This design was run with modified .lib files in place of the original ASAP7 PDK's. Gate delays, capacitances and power were changed (see the excerpt below), so these are not the results of the original ASAP7. The PDK's .lef, .gds and wire RC files are unchanged.

`src/rtl/logic_op_pkg.sv`:
```
// logic_op_pkg: shared definitions for the logic_op_pipe block.
//   op_e      - opSel encodings (AND, OR, XOR, NOR)
//   state_e   - fold FSM states (IDLE, ACCUM)
//   FifoDepth - number of result entries the output queue holds
//   apply_op  - bitwise operator evaluated on up to 32-bit operands
package logic_op_pkg;

  typedef enum logic [1:0] {
    OpAnd = 2'd0,
    OpOr  = 2'd1,
    OpXor = 2'd2,
    OpNor = 2'd3
  } op_e;

  typedef enum logic [0:0] {
    StIdle  = 1'b0,
    StAccum = 1'b1
  } state_e;

  localparam int unsigned FifoDepth = 2;

  // Callers zero-extend narrower operands and truncate the result; NOR sets the
  // unused upper bits, which the truncation discards.
  function automatic logic [31:0] apply_op(input logic [1:0]  op,
                                           input logic [31:0] a,
                                           input logic [31:0] b);
    logic [31:0] res;
    res = '0;
    unique case (op_e'(op))
      OpAnd: res = a & b;
      OpOr:  res = a | b;
      OpXor: res = a ^ b;
      OpNor: res = ~(a | b);
    endcase
    return res;
  endfunction

endpackage

```
`src/rtl/logic_op_fifo2.sv`:
```
// logic_op_fifo2: two-entry result queue with a registered head.
//   clk, rst_n  - clock, asynchronous active-low reset
//   push        - enqueue push_data (ignored when full)
//   push_data   - entry to enqueue
//   pop         - dequeue the head (ignored when empty)
//   ready       - queue has a free entry (from the occupancy register)
//   valid       - head holds an entry
//   head        - oldest entry; slot 0 register, stable until popped
module logic_op_fifo2
  import logic_op_pkg::*;
#(
  parameter int unsigned DW = 8
) (
  input  logic          clk,
  input  logic          rst_n,
  input  logic          push,
  input  logic [DW-1:0] push_data,
  input  logic          pop,
  output logic          ready,
  output logic          valid,
  output logic [DW-1:0] head
);

  localparam logic [1:0] Depth = 2'(FifoDepth);

  logic [1:0]    count_q, count_d;
  logic [DW-1:0] slot0_q, slot0_d;
  logic [DW-1:0] slot1_q, slot1_d;
  logic          push_ok, pop_ok;

  always_comb begin
    push_ok = push && (count_q != Depth);
    pop_ok  = pop && (count_q != 2'd0);
    count_d = count_q;
    slot0_d = slot0_q;
    slot1_d = slot1_q;
    unique case ({push_ok, pop_ok})
      2'b10: begin
        if (count_q == 2'd0) slot0_d = push_data;
        else                 slot1_d = push_data;
        count_d = count_q + 2'd1;
      end
      2'b01: begin
        slot0_d = slot1_q;
        count_d = count_q - 2'd1;
      end
      // Push with pop is only possible at one entry: the new entry becomes head.
      2'b11: slot0_d = push_data;
      default: ;
    endcase
  end

  always_ff @(posedge clk or negedge rst_n) begin
    if (!rst_n) begin
      count_q <= '0;
      slot0_q <= '0;
      slot1_q <= '0;
    end else begin
      count_q <= count_d;
      slot0_q <= slot0_d;
      slot1_q <= slot1_d;
    end
  end

  assign ready = (count_q != Depth);
  assign valid = (count_q != 2'd0);
  assign head  = slot0_q;

endmodule

```
`src/rtl/logic_op_pipe.sv`:
```
// logic_op_pipe: bitwise logic operator with optional burst folding and a
// two-entry output queue.
//   clk, rst_n          - clock, asynchronous active-low reset
//   inValid, inReady    - input beat handshake
//   aIn, bIn            - operands
//   opSel               - 0 AND, 1 OR, 2 XOR, 3 NOR
//   accMode, inLast     - fold a burst into one result; inLast ends the burst
//   outValid, outReady  - result handshake
//   out, opOut, beatCnt - result, operator used, beats folded (saturating)
module logic_op_pipe
  import logic_op_pkg::*;
#(
  parameter int unsigned WIDTH = 4,
  parameter int unsigned CNTW  = 8
) (
  input  logic             clk,
  input  logic             rst_n,
  input  logic             inValid,
  output logic             inReady,
  input  logic [WIDTH-1:0] aIn,
  input  logic [WIDTH-1:0] bIn,
  input  logic [1:0]       opSel,
  input  logic             accMode,
  input  logic             inLast,
  output logic             outValid,
  input  logic             outReady,
  output logic [WIDTH-1:0] out,
  output logic [1:0]       opOut,
  output logic [CNTW-1:0]  beatCnt
);

  localparam int unsigned   DW     = WIDTH + 2 + CNTW;
  localparam logic [CNTW-1:0] CntOne = CNTW'(1);
  localparam logic [CNTW-1:0] CntMax = '1;

  state_e           state_q;
  logic [WIDTH-1:0] acc_q;
  logic [1:0]       op_q;
  logic [CNTW-1:0]  cnt_q;

  logic [1:0]       beat_op;
  logic [WIDTH-1:0] beat_res;
  logic [WIDTH-1:0] fold_res;
  logic [CNTW-1:0]  cnt_inc;
  logic             accept;
  logic             fifo_ready;
  logic             push;
  logic [DW-1:0]    push_data;
  logic [DW-1:0]    head;

  // Inside a burst the latched operator applies to both the beat and the fold;
  // StAccum itself records that accMode was latched as 1.
  always_comb begin
    beat_op  = (state_q == StAccum) ? op_q : opSel;
    beat_res = WIDTH'(apply_op(beat_op, 32'(aIn), 32'(bIn)));
    fold_res = WIDTH'(apply_op(op_q, 32'(acc_q), 32'(beat_res)));
    cnt_inc  = (cnt_q == CntMax) ? cnt_q : cnt_q + CntOne;
  end

  // Held low during reset; otherwise purely the queue occupancy register.
  assign inReady = rst_n && fifo_ready;
  assign accept  = inValid && inReady;

  always_comb begin
    push      = 1'b0;
    push_data = '0;
    if (accept) begin
      if (state_q == StAccum) begin
        if (inLast) begin
          push      = 1'b1;
          push_data = {fold_res, op_q, cnt_inc};
        end
      end else if (!accMode || inLast) begin
        push      = 1'b1;
        push_data = {beat_res, opSel, CntOne};
      end
    end
  end

  always_ff @(posedge clk or negedge rst_n) begin
    if (!rst_n) begin
      state_q <= StIdle;
      acc_q   <= '0;
      op_q    <= '0;
      cnt_q   <= '0;
    end else if (accept) begin
      unique case (state_q)
        StIdle: begin
          if (accMode && !inLast) begin
            state_q <= StAccum;
            acc_q   <= beat_res;
            op_q    <= opSel;
            cnt_q   <= CntOne;
          end
        end
        StAccum: begin
          if (inLast) begin
            state_q <= StIdle;
          end else begin
            acc_q <= fold_res;
            cnt_q <= cnt_inc;
          end
        end
      endcase
    end
  end

  logic_op_fifo2 #(
    .DW(DW)
  ) u_fifo (
    .clk       (clk),
    .rst_n     (rst_n),
    .push      (push),
    .push_data (push_data),
    .pop       (outReady),
    .ready     (fifo_ready),
    .valid     (outValid),
    .head      (head)
  );

  assign {out, opOut, beatCnt} = head;

endmodule

```
`config.mk`:
```
export PLATFORM = asap7
export DESIGN_NAME = logic_op_pipe
export DESIGN_NICKNAME = d
export VERILOG_FILES = /design/src/rtl/logic_op_pkg.sv /design/src/rtl/logic_op_fifo2.sv /design/src/rtl/logic_op_pipe.sv
export SDC_FILE = /design/constraint.sdc
export NUM_CORES = 1
export LEC_CHECK = 0
export BUFFER_PORTS_ARGS = -buffer_cell BUFx3_ASAP7_75t_R
export CORE_ASPECT_RATIO = 0.8
export CORE_MARGIN = 1
export CORE_UTILIZATION = 40
export CORNER = WC
export CTS_CLUSTER_SIZE = 30
export DETAILED_ROUTE_END_ITERATION = 12
export SLEW_MARGIN = 20
export SYNTH_ARGS = -nofsm -noshare
export SYNTH_HDL_FRONTEND = slang
export SYNTH_SLANG_ARGS = --single-unit
export WC_NLDM_LIB_FILES = /design/modified/asap7sc7p5t_AO_RVT_SS_nldm_211120.lib /design/modified/asap7sc7p5t_INVBUF_RVT_SS_nldm_220122.lib /design/modified/asap7sc7p5t_OA_RVT_SS_nldm_211120.lib /design/modified/asap7sc7p5t_SIMPLE_RVT_SS_nldm_211120.lib /design/modified/asap7sc7p5t_SEQ_RVT_SS_nldm_220123.lib
```
`constraint.sdc`:
```
# times in ps, capacitances in fF
create_clock -name clk -period 670 [get_ports clk]
set_input_delay 33.5 -clock clk [delete_from_list [all_inputs] [get_ports clk]]
set_output_delay 33.5 -clock clk [all_outputs]
set_load 1 [all_outputs]
```
`asap7_excerpts/config.mk`:
```
# Excerpt of asap7/config.mk
# The design's config.mk overrides what is set with ?=.
export DONT_USE_CELLS          = *x1p*_ASAP7* *xp*_ASAP7*
export DONT_USE_CELLS          += SDF* ICG*
export PLACE_DENSITY ?= 0.60
export MIN_ROUTING_LAYER       ?= M2
export MIN_CLK_ROUTING_LAYER   ?= M4
export MAX_ROUTING_LAYER       ?= M7
```
`asap7_excerpts/tech.lef`:
```
# Excerpt of asap7/lef/asap7_tech_1x_201209.lef
LAYER M1
  TYPE ROUTING ;
  DIRECTION VERTICAL ;
  PITCH 0.036 ;
  WIDTH 0.018 ;
END M1
LAYER M2
  TYPE ROUTING ;
  DIRECTION HORIZONTAL ;
  WIDTH 0.018 ;
  PITCH 0.045 0.036 ;
END M2
LAYER M3
  TYPE ROUTING ;
  DIRECTION VERTICAL ;
  PITCH 0.036 ;
  WIDTH 0.018 ;
END M3
LAYER M4
  TYPE ROUTING ;
  DIRECTION HORIZONTAL ;
  PITCH 0.048 ;
  WIDTH 0.024 ;
END M4
LAYER M5
  TYPE ROUTING ;
  DIRECTION VERTICAL ;
  PITCH 0.048 ;
  WIDTH 0.024 ;
END M5
LAYER M6
  TYPE ROUTING ;
  DIRECTION HORIZONTAL ;
  PITCH 0.064 ;
  WIDTH 0.032 ;
END M6
LAYER M7
  TYPE ROUTING ;
  DIRECTION VERTICAL ;
  PITCH 0.064 ;
  WIDTH 0.032 ;
  TYPE ROUTING ;
  DIRECTION VERTICAL ;
END M7
# Excerpt of asap7/lef/asap7sc7p5t_28_R_1x_220121a.lef
SITE asap7sc7p5t
  CLASS CORE ;
  SIZE 0.054 BY 0.270 ;
END asap7sc7p5t
```
`asap7_excerpts/setRC.tcl`:
```
# Excerpt of asap7/setRC.tcl
# kohm/um and fF/um, for estimates until the routed wires are extracted.
set_layer_rc -layer M2 -resistance 4.62311E-02 -capacitance 1.84542E-01
set_layer_rc -layer M3 -resistance 3.63251E-02 -capacitance 1.53955E-01
set_layer_rc -layer M4 -resistance 2.03083E-02 -capacitance 1.89434E-01
set_layer_rc -layer M5 -resistance 1.93005E-02 -capacitance 1.71593E-01
set_layer_rc -layer M6 -resistance 1.18619E-02 -capacitance 1.76146E-01
set_layer_rc -layer M7 -resistance 1.25311E-02 -capacitance 1.47030E-01
set_wire_rc -signal -resistance 3.23151E-02 -capacitance 1.73323E-01
set_wire_rc -clock -resistance 5.13971E-02 -capacitance 1.44549E-01
```
`asap7_excerpts/modified/cells.lib`:
```
/* modified .lib (not the original values) */
/* Excerpt of the modified library that the flow read. Cells: for some kinds of gate, the type with
   the most total area after synthesis of the first run. It also covers part of the worst setup path
   after layout of the first run. Delay tables are given for some arcs of that path, cut to the rows
   and columns near its slews and loads. Where several tables fit an arc's edges, the slowest sets
   its delay; tables that set no delay on this path are left out. Further tables are examples, with
   their first few index points only. All files have the units and conditions of the first. Other
   cells, attributes and tables are omitted. */
/* /design/modified/asap7sc7p5t_AO_RVT_SS_nldm_211120.lib (modified) */
library (asap7sc7p5t_AO_RVT_SS_nldm_211120) {
  delay_model : table_lookup;
  capacitive_load_unit (1,ff);
  leakage_power_unit : "1pW";
  time_unit : "1ps";
  voltage_unit : "1V";
  nom_voltage : 0.63;
  lu_table_template (delay_template_7x7_x1) {
    variable_1 : input_net_transition;
    variable_2 : total_output_net_capacitance;
  }
  power_lut_template (power_template_7x7_x1) {
    variable_1 : input_transition_time;
    variable_2 : total_output_net_capacitance;
  }
  cell (AO21x1_ASAP7_75t_R) {
    area : 0.08748;
    leakage_power () {
      value : 1148.81;
    }
    pin (Y) {
      direction : output;
      function : "(A1 * A2) + (B)";
      internal_power () {
        related_pin : "B";
        when : "(!A1 * !A2)";
        rise_power (power_template_7x7_x1) {
          index_1 ("5, 10, 20");
          index_2 ("0.72, 1.44");
          values ( \
            "0.0487148, 0.0503128", \
            "0.0473037, 0.0489636", \
            "0.0447092, 0.0461779" \
          );
        }
      }
    }
    pin (A1) {
      direction : input;
      capacitance : 0.478491;
      rise_capacitance : 0.478491;
      fall_capacitance : 0.471566;
    }
    pin (A2) {
      direction : input;
      capacitance : 0.491274;
      rise_capacitance : 0.491053;
      fall_capacitance : 0.491274;
    }
    pin (B) {
      direction : input;
      capacitance : 0.492101;
      rise_capacitance : 0.488567;
      fall_capacitance : 0.492101;
    }
  }
  cell (AOI21x1_ASAP7_75t_R) {
    area : 0.11664;
    pin (Y) {
      direction : output;
      function : "(!A1 * !B) + (!A2 * !B)";
      timing () {
        related_pin : "B";
        timing_sense : negative_unate;
        timing_type : combinational;
        when : "(A1 * !A2)";
        cell_rise (delay_template_7x7_x1) {
          index_1 ("20, 40, 80");
          index_2 ("0.36, 0.72, 1.44");
          values ( \
            "21.333, 24.349, 30.2376", \
            "26.763, 30.7436, 37.9464", \
            "33.4819, 38.8764, 48.37" \
          );
        }
      }
    }
    pin (A1) {
      direction : input;
      capacitance : 0.957388;
      rise_capacitance : 0.949353;
      fall_capacitance : 0.957388;
    }
    pin (A2) {
      direction : input;
      capacitance : 0.823377;
      rise_capacitance : 0.823377;
      fall_capacitance : 0.821286;
    }
    pin (B) {
      direction : input;
      capacitance : 0.991706;
      rise_capacitance : 0.991706;
      fall_capacitance : 0.989743;
    }
  }
}
/* /design/modified/asap7sc7p5t_INVBUF_RVT_SS_nldm_220122.lib (modified) */
library (asap7sc7p5t_INVBUF_RVT_SS_nldm_211120) {
  lu_table_template (delay_template_7x7_x1) {
    variable_1 : input_net_transition;
    variable_2 : total_output_net_capacitance;
  }
  cell (BUFx2_ASAP7_75t_R) {
    area : 0.0729;
    leakage_power () {
      value : 848.655;
    }
    pin (Y) {
      direction : output;
      function : "A";
      timing () {
        related_pin : "A";
        timing_sense : positive_unate;
        timing_type : combinational;
        cell_rise (delay_template_7x7_x1) {
          index_1 ("5, 10");
          index_2 ("1.44, 2.88, 5.76");
          values ( \
            "34.9022, 42.4779, 56.2925", \
            "37.615, 45.2246, 58.8971" \
          );
        }
      }
    }
    pin (A) {
      direction : input;
      capacitance : 0.521695;
      rise_capacitance : 0.521695;
      fall_capacitance : 0.521566;
    }
  }
  cell (INVx1_ASAP7_75t_R) {
    area : 0.04374;
    leakage_power () {
      value : 544.512;
    }
    pin (Y) {
      direction : output;
      function : "!A";
      timing () {
        related_pin : "A";
        timing_sense : negative_unate;
        timing_type : combinational;
        cell_rise (delay_template_7x7_x1) {
          index_1 ("5, 10, 20");
          index_2 ("0.72, 1.44, 2.88");
          values ( \
            "9.73731, 14.3308, 23.4011", \
            "11.4714, 16.0966, 25.1773", \
            "14.9058, 19.6282, 28.7293" \
          );
        }
      }
    }
    pin (A) {
      direction : input;
      capacitance : 0.601917;
      rise_capacitance : 0.601917;
      fall_capacitance : 0.601236;
    }
  }
}
/* /design/modified/asap7sc7p5t_OA_RVT_SS_nldm_211120.lib (modified) */
library (asap7sc7p5t_OA_RVT_SS_nldm_211120) {
  lu_table_template (delay_template_7x7_x1) {
    variable_1 : input_net_transition;
    variable_2 : total_output_net_capacitance;
  }
  power_lut_template (power_template_7x7_x1) {
    variable_1 : input_transition_time;
    variable_2 : total_output_net_capacitance;
  }
  cell (OA211x2_ASAP7_75t_R) {
    area : 0.11664;
    pin (Y) {
      direction : output;
      function : "(A1 * B * C) + (A2 * B * C)";
      timing () {
        related_pin : "C";
        timing_sense : positive_unate;
        timing_type : combinational;
        when : "(A1 * A2 * B)";
        cell_fall (delay_template_7x7_x1) {
          index_1 ("40, 80");
          index_2 ("1.44, 2.88, 5.76");
          values ( \
            "98.134, 107.206, 121.49", \
            "119.967, 128.925, 143.213" \
          );
        }
      }
    }
    pin (A1) {
      direction : input;
      capacitance : 0.49777;
      rise_capacitance : 0.495059;
      fall_capacitance : 0.49777;
    }
    pin (A2) {
      direction : input;
      capacitance : 0.529543;
      rise_capacitance : 0.529543;
      fall_capacitance : 0.529048;
    }
    pin (B) {
      direction : input;
      capacitance : 0.401436;
      rise_capacitance : 0.401436;
      fall_capacitance : 0.395929;
    }
    pin (C) {
      direction : input;
      capacitance : 0.412672;
      rise_capacitance : 0.412672;
      fall_capacitance : 0.405096;
    }
  }
  cell (OA21x2_ASAP7_75t_R) {
    area : 0.10206;
    leakage_power () {
      value : 1697.06;
    }
    pin (Y) {
      direction : output;
      function : "(A1 * B) + (A2 * B)";
      internal_power () {
        related_pin : "B";
        when : "(!A1 * A2)";
        rise_power (power_template_7x7_x1) {
          index_1 ("5, 10, 20");
          index_2 ("1.44, 2.88, 5.76");
          values ( \
            "0.0798393, 0.0833466, 0.0866143", \
            "0.0787222, 0.082106, 0.0854299", \
            "0.0768355, 0.0798996, 0.083219" \
          );
        }
      }
    }
    pin (A1) {
      direction : input;
      capacitance : 0.564306;
      rise_capacitance : 0.559164;
      fall_capacitance : 0.564306;
    }
    pin (A2) {
      direction : input;
      capacitance : 0.597216;
      rise_capacitance : 0.597216;
      fall_capacitance : 0.59636;
    }
    pin (B) {
      direction : input;
      capacitance : 0.584769;
      rise_capacitance : 0.584769;
      fall_capacitance : 0.578102;
    }
  }
}
/* /design/modified/asap7sc7p5t_SIMPLE_RVT_SS_nldm_211120.lib (modified) */
library (asap7sc7p5t_SIMPLE_RVT_SS_nldm_211120) {
  lu_table_template (delay_template_7x7_x1) {
    variable_1 : input_net_transition;
    variable_2 : total_output_net_capacitance;
  }
  cell (AND2x2_ASAP7_75t_R) {
    area : 0.08748;
    leakage_power () {
      value : 1626.09;
    }
    pin (Y) {
      direction : output;
      function : "(A * B)";
      timing () {
        related_pin : "A";
        timing_sense : positive_unate;
        timing_type : combinational;
        cell_rise (delay_template_7x7_x1) {
          index_1 ("5, 10, 20");
          index_2 ("1.44, 2.88, 5.76");
          values ( \
            "39.6642, 47.6174, 61.6252", \
            "41.663, 49.6122, 63.6299", \
            "45.3349, 53.2594, 67.2727" \
          );
        }
      }
    }
    pin (A) {
      direction : input;
      capacitance : 0.375897;
      rise_capacitance : 0.375897;
      fall_capacitance : 0.367209;
    }
    pin (B) {
      direction : input;
      capacitance : 0.411926;
      rise_capacitance : 0.411506;
      fall_capacitance : 0.411926;
    }
  }
  cell (NAND2x1_ASAP7_75t_R) {
    area : 0.08748;
    leakage_power () {
      value : 407.96;
    }
    pin (Y) {
      direction : output;
      function : "(!A) + (!B)";
      timing () {
        related_pin : "A";
        timing_sense : negative_unate;
        timing_type : combinational;
        cell_rise (delay_template_7x7_x1) {
          index_1 ("5, 10, 20");
          index_2 ("0.72, 1.44");
          values ( \
            "22.9462, 30.2222", \
            "25.4667, 32.8051", \
            "30.8897, 38.1836" \
          );
        }
      }
    }
    pin (A) {
      direction : input;
      capacitance : 0.860156;
      rise_capacitance : 0.860156;
      fall_capacitance : 0.829951;
    }
    pin (B) {
      direction : input;
      capacitance : 0.859733;
      rise_capacitance : 0.859647;
      fall_capacitance : 0.859733;
    }
  }
  cell (NOR2x1_ASAP7_75t_R) {
    area : 0.08748;
    leakage_power () {
      value : 757.417;
    }
    pin (Y) {
      direction : output;
      function : "(!A * !B)";
    }
    pin (A) {
      direction : input;
      capacitance : 0.836782;
      rise_capacitance : 0.812652;
      fall_capacitance : 0.836782;
    }
    pin (B) {
      direction : input;
      capacitance : 0.850532;
      rise_capacitance : 0.850532;
      fall_capacitance : 0.848999;
    }
  }
  cell (NOR2x2_ASAP7_75t_R) {
    area : 0.1458;
    pin (Y) {
      direction : output;
      function : "(!A * !B)";
      timing () {
        related_pin : "A";
        timing_sense : negative_unate;
        timing_type : combinational;
        cell_rise (delay_template_7x7_x1) {
          index_1 ("80, 160, 320");
          index_2 ("2.88, 5.76");
          values ( \
            "38.2724, 51.9398", \
            "46.0973, 63.7917", \
            "53.7176, 77.8757" \
          );
        }
      }
    }
    pin (A) {
      direction : input;
      capacitance : 1.61102;
      rise_capacitance : 1.5651;
      fall_capacitance : 1.61102;
    }
    pin (B) {
      direction : input;
      capacitance : 1.71523;
      rise_capacitance : 1.71523;
      fall_capacitance : 1.71298;
    }
  }
  cell (OR3x1_ASAP7_75t_R) {
    area : 0.08748;
    leakage_power () {
      value : 588.853;
    }
    pin (Y) {
      direction : output;
      function : "(A) + (B) + (C)";
      timing () {
        related_pin : "B";
        timing_sense : positive_unate;
        timing_type : combinational;
        cell_fall (delay_template_7x7_x1) {
          index_1 ("20, 40, 80");
          index_2 ("0.72, 1.44, 2.88, 5.76");
          values ( \
            "82.1149, 92.0509, 108.302, 136.217", \
            "89.9492, 99.9115, 116.094, 144.038", \
            "103.447, 113.809, 130.571, 158.746" \
          );
        }
      }
    }
    pin (A) {
      direction : input;
      capacitance : 0.554671;
      rise_capacitance : 0.554671;
      fall_capacitance : 0.553923;
    }
    pin (B) {
      direction : input;
      capacitance : 0.516012;
      rise_capacitance : 0.509352;
      fall_capacitance : 0.516012;
    }
    pin (C) {
      direction : input;
      capacitance : 0.516538;
      rise_capacitance : 0.507515;
      fall_capacitance : 0.516538;
    }
  }
  cell (OR5x1_ASAP7_75t_R) {
    area : 0.11664;
    pin (Y) {
      direction : output;
      function : "(A) + (B) + (C) + (D) + (E)";
      timing () {
        related_pin : "E";
        timing_sense : positive_unate;
        timing_type : combinational;
        cell_fall (delay_template_7x7_x1) {
          index_1 ("20, 40, 80");
          index_2 ("2.88, 5.76");
          values ( \
            "165.548, 198.076", \
            "171.144, 203.632", \
            "180.329, 212.879" \
          );
        }
      }
    }
    pin (A) {
      direction : input;
      capacitance : 0.487889;
      rise_capacitance : 0.487889;
      fall_capacitance : 0.485786;
    }
    pin (B) {
      direction : input;
      capacitance : 0.439086;
      rise_capacitance : 0.432788;
      fall_capacitance : 0.439086;
    }
    pin (C) {
      direction : input;
      capacitance : 0.437526;
      rise_capacitance : 0.429327;
      fall_capacitance : 0.437526;
    }
    pin (D) {
      direction : input;
      capacitance : 0.438819;
      rise_capacitance : 0.429161;
      fall_capacitance : 0.438819;
    }
    pin (E) {
      direction : input;
      capacitance : 0.476387;
      rise_capacitance : 0.46573;
      fall_capacitance : 0.476387;
    }
  }
  cell (TIEHIx1_ASAP7_75t_R) {
    area : 0.04374;
    leakage_power () {
      value : 0.699682;
    }
    pin (H) {
      direction : output;
      function : "1";
    }
  }
  cell (XNOR2x2_ASAP7_75t_R) {
    area : 0.16038;
    leakage_power () {
      value : 1377.58;
    }
    pin (Y) {
      direction : output;
      function : "(A * B) + (!A * !B)";
      timing () {
        related_pin : "A";
        timing_sense : positive_unate;
        timing_type : combinational;
        when : "B";
        cell_rise (delay_template_7x7_x1) {
          index_1 ("5, 10, 20");
          index_2 ("1.44, 2.88");
          values ( \
            "38.6711, 45.8078", \
            "40.276, 47.4152", \
            "43.439, 50.5652" \
          );
        }
      }
    }
    pin (A) {
      direction : input;
      capacitance : 0.739797;
      rise_capacitance : 0.739129;
      fall_capacitance : 0.739797;
    }
    pin (B) {
      direction : input;
      capacitance : 0.704209;
      rise_capacitance : 0.704209;
      fall_capacitance : 0.634391;
    }
  }
}
/* /design/modified/asap7sc7p5t_SEQ_RVT_SS_nldm_220123.lib (modified) */
library (asap7sc7p5t_SEQ_RVT_SS_nldm_220123) {
  lu_table_template (delay_template_7x7) {
    variable_1 : input_net_transition;
    variable_2 : total_output_net_capacitance;
  }
  power_lut_template (passive_power_template_7x1) {
    variable_1 : input_transition_time;
  }
  cell (DFFASRHQNx1_ASAP7_75t_R) {
    area : 0.37908;
    leakage_power () {
      value : 2562.81;
    }
    pin (QN) {
      direction : output;
      function : "IQN";
      timing () {
        related_pin : "CLK";
        timing_sense : non_unate;
        timing_type : rising_edge;
        cell_fall (delay_template_7x7) {
          index_1 ("40, 80, 160");
          index_2 ("0.72, 1.44");
          values ( \
            "96.4957, 106.219", \
            "107.952, 117.713", \
            "124.259, 134.005" \
          );
        }
      }
    }
    pin (CLK) {
      direction : input;
      capacitance : 0.355865;
      rise_capacitance : 0.355865;
      fall_capacitance : 0.355385;
      internal_power () {
        when : "(!D * !RESETN * !SETN * !QN)";
        rise_power (passive_power_template_7x1) {
          index_1 ("5, 10");
          values ( \
            "0.180428, 0.179092" \
          );
        }
      }
    }
    pin (D) {
      direction : input;
      capacitance : 0.432805;
      rise_capacitance : 0.432805;
      fall_capacitance : 0.427788;
    }
    pin (RESETN) {
      direction : input;
      capacitance : 0.5773;
      rise_capacitance : 0.5773;
      fall_capacitance : 0.574874;
    }
    pin (SETN) {
      direction : input;
      capacitance : 0.841656;
      rise_capacitance : 0.841656;
      fall_capacitance : 0.841238;
    }
    ff (IQN,IQNN) {
      clear : "!SETN";
      clocked_on : "CLK";
      next_state : "!D";
      preset : "!RESETN";
    }
  }
}
```
(results with the modified .lib)
Word-level counts from Yosys, hierarchy flattened
Index checks and enable logic that the tools add are counted.

Add/subtract/negate cells: 3. Multiplexer cells: 24. Multipliers: 0. Magnitude comparators: 0. Div/mod/pow operators: 0. Reductions and logical operators: 18. Shift-type cells: 0. Equal/unequal tests: 14. Bitwise logic cells: 10.

Operator list (number): 14-bit 2-to-1 mux (5); 14-bit case mux with 3 select lines (1); 4-bit case mux with 4 select lines (2); 8-bit 2-to-1 mux (3); 8-bit case mux with 2 select lines (1); 2-bit equality test, second input constant (6); 8-bit by 1-bit adder with 8-bit output, second input constant (1); 4-bit bitwise AND (2); 8-bit equality test, second input constant (1); 4-bit 2-to-1 mux (2); 4-bit NOT (2); 4-bit OR (2); 4-bit case mux with 2 select lines (1); 4-bit XOR (2); 2-bit by 1-bit equality test with 1-bit output, second input constant (3); 2-bit zero test (3); 1-bit 2-to-1 mux (6); 2-bit != test, second input constant (3); 3-bit AND reduction (2); 1-bit logical AND (5); 2-bit case mux with 2 select lines (1); 2-bit AND reduction (2); 2-bit nonzero test (2); 3-bit nonzero test (1); other kinds (8) (10).

Latch bits: 0. Register bits: 45. Memories: 0. Input bits: 16. RAM bits: 0. Bits in read-only memories: 0.

Logic depth before layout (Yosys ltp)
Gate-level depths: netlist of the first run.

Depth after elaboration: 11. Gate-level depth with buffers: 9.

By module
A second synthesis of the first run with hierarchy kept.

Cell total of the unflattened synthesis: 379. Area total of the unflattened synthesis: 50.126 sq um.

Modules (own cells, without submodules): logic_op_pipe (seq. area each 5.686 sq um, area each 27.892 sq um, cells an instance 236, times used 1); logic_op_fifo2 (seq. area each 11.372 sq um, area each 22.234 sq um, cells an instance 143, times used 1).

Worst setup path after synthesis of the first run
OpenSTA, ideal clock, no wires.

Path kind: register to register. Start: reg cnt_q[3]. End: reg u_fifo.slot0_q[7] (netlist: u_fifo.head[7]). Period minus slack after synthesis: 650.7 ps. Arrival: 609.2 ps. Cell stages (with the launch flop): 6. Setup time: 41.5 ps. Data required time: 628.5 ps. Buffers on the path: 0. Slack: 19.3 ps. Cells stage by stage: DFFASRHQNx1 -> OR5x1 -> OR3x1 -> AO21x1 -> OA211x2 -> AOI21x1.

Word-level cells in the longest chain between the ends: 7. Elaborated cells between the ends (all ways): 8. Those cells by class: add/sub: 1; eq/ne: 1; mux: 6.

RTL lines: start, declared (RTL line logic_op_pipe.sv:39) `logic [CNTW-1:0] cnt_q;`; start signal, assigned (RTL line logic_op_pipe.sv:93) `cnt_q <= CntOne;`; start signal, assigned (RTL line logic_op_pipe.sv:101) `cnt_q <= cnt_inc;`; 8-bit by 1-bit adder with 8-bit output / 8-bit equality test (equally long branches) (RTL line logic_op_pipe.sv:57) `cnt_inc = (cnt_q == CntMax) ? cnt_q : cnt_q + CntOne;`; 8-bit 2-to-1 mux * (RTL line logic_op_pipe.sv:57); 14-bit 2-to-1 mux * (RTL line logic_op_pipe.sv:69) `if (inLast) begin`; 14-bit 2-to-1 mux * (RTL line logic_op_pipe.sv:68) `if (state_q == StAccum) begin`; 14-bit 2-to-1 mux * (RTL line logic_op_pipe.sv:67) `if (accept) begin`; 14-bit 2-to-1 mux (RTL line logic_op_fifo2.sv:39) `if (count_q == 2'd0) slot0_d = push_data;`; 14-bit case mux with 3 select lines * (RTL line logic_op_fifo2.sv:37) `unique case ({push_ok, pop_ok})`; end signal, assigned (RTL line logic_op_fifo2.sv:60) `slot0_q <= slot0_d;`; end, declared (RTL line logic_op_fifo2.sv:27) `logic [DW-1:0] slot0_q, slot0_d;`.

Mark *: on every way between the ends. The rest lies on a longest branch, timed or not. The select of a mux whose other input is x is not followed. A chain may end at the register's enable or synchronous reset.

Worst setup path after layout of the first run
Start: reg cnt_q[4]. End: reg u_fifo.slot0_q[1] (netlist: u_fifo.head[1]).

Word-level cells in the longest chain between the ends: 7.

RTL lines (RTL line): 8-bit equality test * (logic_op_pipe.sv:57); 8-bit 2-to-1 mux * (logic_op_pipe.sv:57); 14-bit 2-to-1 mux * (logic_op_pipe.sv:69); 14-bit 2-to-1 mux * (logic_op_pipe.sv:68); 14-bit 2-to-1 mux * (logic_op_pipe.sv:67); 14-bit 2-to-1 mux (logic_op_fifo2.sv:39); 14-bit case mux with 3 select lines * (logic_op_fifo2.sv:37).

Marked as above.

Use of the excerpt's cells after synthesis of the first run
Instances and area: DFFASRHQNx1 (number 45, total area 17.059 sq um); AO21x1 (number 36, total area 3.149 sq um); OA21x2 (number 22, total area 2.245 sq um); AOI21x1 (number 18, total area 2.100 sq um); OA211x2 (number 17, total area 1.983 sq um); AND2x2 (number 18, total area 1.575 sq um); NOR2x1 (number 17, total area 1.487 sq um); NAND2x1 (number 15, total area 1.312 sq um); OR3x1 (number 15, total area 1.312 sq um); INVx1 (number 29, total area 1.268 sq um); XNOR2x2 (number 5, total area 0.802 sq um); BUFx2 (number 9, total area 0.656 sq um); NOR2x2 (number 1, total area 0.146 sq um); OR5x1 (number 1, total area 0.117 sq um); TIEHIx1 (number 1, total area 0.044 sq um); types not in the excerpt (20) (number 84, total area 10.687 sq um); all cells (number 333, total area 45.942 sq um).

Worst setup path after layout of the first run, arc by arc
Loads are pin plus wire capacitance. Wire resistance can move a delay away from a plain table lookup.

Path kind: register to register. Launch clock arrival: 122.4 ps.

Arcs: DFFASRHQNx1 (pins CLK to QN, edge in and out rise to fall, input wire delay 0.0 ps, input slew 51.0 ps, fanout 2, output load 1.07 fF, cell delay 104.4 ps, output arrival 226.8 ps); OR5x1 (pins E to Y, edge in and out fall to fall, input wire delay 0.1 ps, input slew 40.8 ps, fanout 6, output load 5.08 fF, cell delay 195.8 ps, output arrival 422.7 ps); NOR2x2 (pins A to Y, edge in and out fall to rise, input wire delay 0.6 ps, input slew 132.2 ps, fanout 4, output load 3.96 fF, cell delay 49.4 ps, output arrival 472.7 ps); NOR2x1 (pins B to Y, edge in and out rise to fall, input wire delay 0.2 ps, input slew 63.6 ps, fanout 2, output load 1.37 fF, cell delay 34.9 ps, output arrival 507.8 ps); OR3x1 (pins B to Y, edge in and out fall to fall, input wire delay 0.1 ps, input slew 34.0 ps, fanout 2, output load 1.66 fF, cell delay 99.9 ps, output arrival 607.8 ps); OA211x2 (pins C to Y, edge in and out fall to fall, input wire delay 0.2 ps, input slew 53.5 ps, fanout 1, output load 1.08 fF, cell delay 103.2 ps, output arrival 711.2 ps); AOI21x1 (pins B to Y, edge in and out fall to rise, input wire delay 0.1 ps, input slew 37.5 ps, fanout 1, output load 0.55 fF, cell delay 28.2 ps, output arrival 739.4 ps).

Arrival: 739.5 ps. Data required time: 759.0 ps. Slack: 19.5 ps.

(results with the modified .lib)
==> flow_metrics.tcl, run 1 <==
set metrics [dict create \
    status "finished clean" \
    die-area_sq_um 162 \
    p_leak_nw 332 \
    synth.distinct_cells 35 \
    crit_chain "OR5x1 -> NOR2x2 -> NOR2x1 -> OR3x1 -> OA211x2 -> AOI21x1" \
    finalCriticalPeriod_ps 650 \
    cp_slowest_cell "OR5x1" \
    grt_max_degree 47 \
    drive_gt1_share_pct 35.4 \
    async_flop_share_pct 100 \
    reg2regPathDepth 6 \
    synth-seq-area-share_pct 37.1 \
    clk_latency_ps 126 \
    n_antenna_cell 0 \
    wire_per_inst_microns 1.98 \
    yosysTopAreaCell "DFFASRHQNx1" \
    ios 32 \
    cts_buffer_depth 2 \
    critPathKind "register to register" \
    drv_slew 0 \
    die_y_microns 11.6 \
    hold_class "input port to asynchronous set/reset pin" \
    power_density_nw_per_um2 5730 \
    rr_endpoint "u_fifo.head[1]$_DFFE_PN0P_" \
    htree_levels 2 \
    r2r_slack_ps 20 \
    setup_viol 0 \
    grt_pass1_wl_microns 1590 \
    first_pass_iters 4 \
    cts_sinks 45 \
    rsz0062_at_grt "yes" \
    yosysMostFrequentCell "DFFASRHQNx1" \
    cp_top_family "simple AND/OR/NAND/NOR gates" \
    gp_congestion 0.592 \
    netlist_area_sq_um 45.9 \
    synth_top_area_share_pct 37.1 \
    cp.arrival_ps 739 \
    fin_ws_ps 19.5 \
    grtUsageTotal_pct 7.65 \
    cts_tree "done" \
    slew_headroom_pct 35.3 \
    crit_end "u_fifo.head[1]$_DFFE_PN0P_" \
    yosys-top-cells-area "DFFASRHQNx1 37%, AO21x1 6.9%, OA21x2 4.9%" \
    rows 35 \
    place_area_sq_um 52.8 \
    avgSynthCellArea_sq_um 0.138 \
    drcViolationCount 0 \
    io_buffers 31 \
    p_total_mw 0.311 \
    synth_cells 333 \
    place_ws_ps 22.2 \
    chipWidth_microns 14.0 \
    initial_core_util_pct 40.7 \
    synth_ff_type "DFFASRHQNx1" \
    finClkSkew_ps 10.0 \
    critPathLaunchType "register" \
    ys_ff_latch 45 \
    drtAntennaViolNets 0 \
    crit_start "cnt_q[4]$_DFFE_PN0P_" \
    end_kind "register" \
    crit_path_max_incr_delay_ps 196 \
    syn2layout_area_growth_pct 18.1 \
    ys_warn_count 1 \
    synth_top_cells_by_count "45 x DFFASRHQNx1, 36 x AO21x1, 29 x INVx1, 22 x OA21x2" \
    timing.final.hold_violations 0 \
    core_area_sq_um 113 \
    cts.repair.resized 0 \
    vias 3542 \
    cts_buffers 5 \
    tightest_slew_ps 207 \
    routed_wl_microns 985 \
    finalCritPeriodShare_pct 97.1 \
    worst-path-max-fanout 6 \
    critPathBufInv 0 \
    r2r_start "cnt_q[4]$_DFFE_PN0P_" \
    overflow 0 \
    nets 442 \
    grt_pass1_vias 3107 \
    cts_root_buffer "BUFx4" \
    ir_worst_vdd_mv 1.66 \
    max_freq_mhz 1540 \
    finish.instance_area_sq_um 54.2 \
    cp.required_ps 759 \
    via_per_inst 7.13 \
    hpwlAfterDp_microns 760 \
    drt-initial-drc-count 66 \
    max_cap_viol_count 0 \
    worst-path-stages 6 \
    path_clk_slew_ps 51 \
]
## routing by layer
| metal | global-route usage (%) | vias up | part of all wire (%) | wire [microns] |
|---|---|---|---|---|
| M7 | 0 | - | 0 | 0 |
| M6 | 0 | 0 | 0 | 0 |
| M5 | 1.57 | 0 | 1.6 | 16 |
| M4 | 2.24 | 23 | 9.3 | 92 |
| M3 | 13.2 | 203 | 43 | 422 |
| M2 | 20.7 | 1991 | 46 | 453 |
| M1 | - | 1325 | - | - |
## power breakdown
group | total [mW] | switching, mW | leakage [nW] | internal (mW)
sequential | 0.108 | 0.0228 | 65.4 | 0.0851
combinational | 0.166 | 0.0960 | 258 | 0.0699
clock | 0.0367 | 0.0189 | 8.59 | 0.0177
## per-stage QoR
stage / TNS, ps / utilization [%] / hold WS [ps] / instances
detailed placement: 0 / 46.8 / 91.1 / 484
global placement: 0 / 46.8 / 89.1 / 484
CTS: 0 / 48.0 / 20.6 / 496
floorplan: 0 / - / 4.12 / 377
global route: -0.952 / 48.1 / 21.8 / 497
finish: 0 / 48.1 / 22.3 / 497
## registers in the layout, indices dropped and copies added (netlist names)
name            count
op_q                2
cnt_q               8
acc_q               4
state_q             1
u_fifo.count_q      2
u_fifo.slot1_q     14
u_fifo.head        14
## placed cells by master, fill, tap and decap left out, drive strengths merged
cell,instances
INV,29
AND3,8
NAND2,19
OR4,1
AND2,18
OR3,15
OAI22,10
OR2,10
XOR2,3
DFFASRHQN,45
OA21,22
NOR3,1
BUF,66
AOI221,1
OA211,17
OAI21,16
OR5,1
XNOR2,5
AO211,1
AO21,36
AOI22,4
AOI211,2
OA22,4
TIEHI,45
AOI21,18
NOR2,18
AO221,8
AND4,4
## how the worst min path moves through the flow
stage                                              from                            end  slack (ps)  cells past startpoint
final                                             rst_n     u_fifo.head[3]$_DFFE_PN0P_          22                      3
after global routing                            inValid            state_q$_DFFE_PN0P_          22                      4
after CTS                                      outReady    u_fifo.head[12]$_DFFE_PN0P_          21                      5
after detailed placement  u_fifo.slot1_q[8]$_DFFE_PN0P_  u_fifo.slot1_q[8]$_DFFE_PN0P_          91                      1
after global placement    u_fifo.slot1_q[9]$_DFFE_PN0P_  u_fifo.slot1_q[9]$_DFFE_PN0P_          89                      1
after floorplan                                   rst_n           acc_q[0]$_DFFE_PN0P_           4                      0
## timing repair
item,in CTS,in global routing
hold endpoints to repair,49,0
setup buffers,0,1
hold buffers,4,0
setup endpoints to repair,0,2
## cell families after synthesis
family                    synth area share, %
AOI/OAI and AO/OA                        34.7
and+or+nand+nor                          19.4
DFF                                      37.1
buffers and inverters                    5.97
xor gates and xnor gates                 2.79
other                                  0.0952
## worst register-to-register path: stages, from the launching register on
cell and delay (ps):
DFFASRHQNx1 104, OR5x1 196, NOR2x2 50, NOR2x1 35
OR3x1 100, OA211x2 103, AOI21x1 28
## layout make-up
cell class,instances,area (sq um)
Tie cell,45,1.97
Multi-Input combinational cell,242,26.1
Timing Repair Buffer,58,4.75
Sequential cell,45,17.1
Clock buffer,8,1.05
Tap cell,70,2.04
Fill cell,630,58.5
Inverter,29,1.27
Note: power is estimated with default switching activity, not from simulation.
==> run 2: changes to the inputs <==
REMOVE_ABC_BUFFERS = 1   (was not set)
(results with the modified .lib)
==> flow_metrics.tcl, run 2 (synthesis gave the netlist of run 1 again) <==
set metrics [dict create \
    status "finished clean" \
    r2r_slack_ps 21 \
    hpwlAfterDp_microns 745 \
    rr_endpoint "u_fifo.head[7]$_DFFE_PN0P_" \
    layout_common_cells "45 x DFFASRHQNx1, 45 x TIEHIx1, 36 x AO21x1" \
    utilization_pct 48.1 \
    fin_ws_ps 21.3 \
    ir_worst_vdd_mv 1.31 \
    cts_buffer_depth 2 \
    reg2regPathDepth 5 \
    power_density_nw_per_um2 5640 \
    ios 32 \
    place_ws_ps 7.41 \
    rows 35 \
    finalCriticalPeriod_ps 649 \
    multi_input_area_sq_um 26.1 \
    p_leak_nw 332 \
    syn2layout_area_growth_pct 18.0 \
    initial_core_util_pct 40.7 \
    drt-initial-drc-count 57 \
    setup_viol 0 \
    die_y_microns 11.6 \
    regArea_sq_um 17.1 \
    hold_class "input port to asynchronous set/reset pin" \
    chipWidth_microns 14.0 \
    overflow 0 \
    drv_slew 0 \
    path_clk_slew_ps 55 \
    max_freq_mhz 1540 \
    finalCritPeriodShare_pct 96.8 \
    cts_root_buffer "BUFx4" \
    grt_max_degree 47 \
    io_buffers 31 \
    drive_gt1_share_pct 35.7 \
    holdWs_ps 11.4 \
    critPathLaunchType "register" \
    grt_pass1_vias 3077 \
    end_kind "register" \
    finClkSkew_ps 7.04 \
    slew_headroom_pct 31.7 \
    wire_per_inst_microns 1.94 \
    cp_top_family "simple AND/OR/NAND/NOR gates" \
    die-area_sq_um 162 \
    timing.final.hold_violations 0 \
    cp.arrival_ps 741 \
    placed_cells 486 \
    stdcell_count 499 \
    cts_buffers 5 \
    clk_latency_ps 123 \
    n_antenna_cell 0 \
    critPathBufInv 0 \
    place_area_sq_um 53.0 \
    p_total_mw 0.306 \
    drtAntennaViolNets 0 \
    cp_slowest_cell "OR5x1" \
    vias 3454 \
    drcViolationCount 0 \
    crit_chain "OR5x1 -> OR3x1 -> AO21x1 -> OA211x2 -> AOI21x1" \
    nets 444 \
    htree_levels 2 \
    gp_congestion 0.566 \
    cts_sinks 45 \
    first_pass_iters 4 \
    grt_pass1_wl_microns 1570 \
    r2r_start "cnt_q[4]$_DFFE_PN0P_" \
    finalSetupTns_ps 0 \
    finish.instance_area_sq_um 54.2 \
    grtUsageTotal_pct 7.51 \
    max_cap_viol_count 0 \
    cts_tree "done" \
    crit_path_max_incr_delay_ps 193 \
    fill_cells 632 \
    core_area_sq_um 113 \
    cp.required_ps 762 \
    routed_wl_microns 969 \
    via_per_inst 6.92 \
    critPathKind "register to register" \
    tightest_slew_ps 218 \
    worst-path-max-fanout 6 \
]
## run 2: cell types whose count changed in the layout (fill, tap and decap cells not counted), sizes merged
cell,change
INV,+2
## run 2: timing repair
item,in CTS,in global routing
gates resized for setup,0,1
setup endpoints to repair,0,4
hold endpoints to repair,48,0
hold buffers,4,0
setup buffers,0,1
## run 2: how the worst max path moves through the flow
stage,depth (start not counted),from,to,slack [ps]
2_1_floorplan,6,u_fifo.count_q[0]$_DFFE_PN0P_,u_fifo.count_q[1]$_DFFE_PN0P_,-109
6_report,5,cnt_q[4]$_DFFE_PN0P_,u_fifo.head[7]$_DFFE_PN0P_,21
3_3_place_gp,7,state_q$_DFFE_PN0P_,u_fifo.head[5]$_DFFE_PN0P_,19
3_5_place_dp,7,state_q$_DFFE_PN0P_,u_fifo.head[5]$_DFFE_PN0P_,7
4_1_cts,7,state_q$_DFFE_PN0P_,u_fifo.head[5]$_DFFE_PN0P_,0.4
5_1_grt,7,state_q$_DFFE_PN0P_,u_fifo.head[5]$_DFFE_PN0P_,-0.9
## run 2: per-layer routing
metal | GRT usage, % | part of all wire [%] | wire [microns]
M7 | 0 | 0 | 0
M6 | 0 | 0 | 0
M5 | 1.44 | 1.7 | 16
M4 | 1.87 | 7.3 | 71
M3 | 12.7 | 44 | 423
M2 | 21.0 | 47 | 457
## run 2: worst reg2reg max path, stage by stage, from the launching register on
cell	delay, ps
DFFASRHQNx1	105
OR5x1	193
OR3x1	133
AO21x1	66
OA211x2	95
AOI21x1	28
## run 2: layout make-up
type	instances	area share [%]
inverter	29	2.34
clock inverter	2	0.296
timing repair buffer	60	9.17
clock buffer	6	1.21
tie	45	3.63
sequential	45	31.5
multi-input combinational	242	48.1
tap	70	3.76
## run 2: where the power goes
group	leakage, nW	internal [mW]	total (mW)	switching [mW]
registers	65.4	0.0851	0.107	0.0223
logic	260	0.0706	0.167	0.0965
clock network	6.89	0.0114	0.0312	0.0198
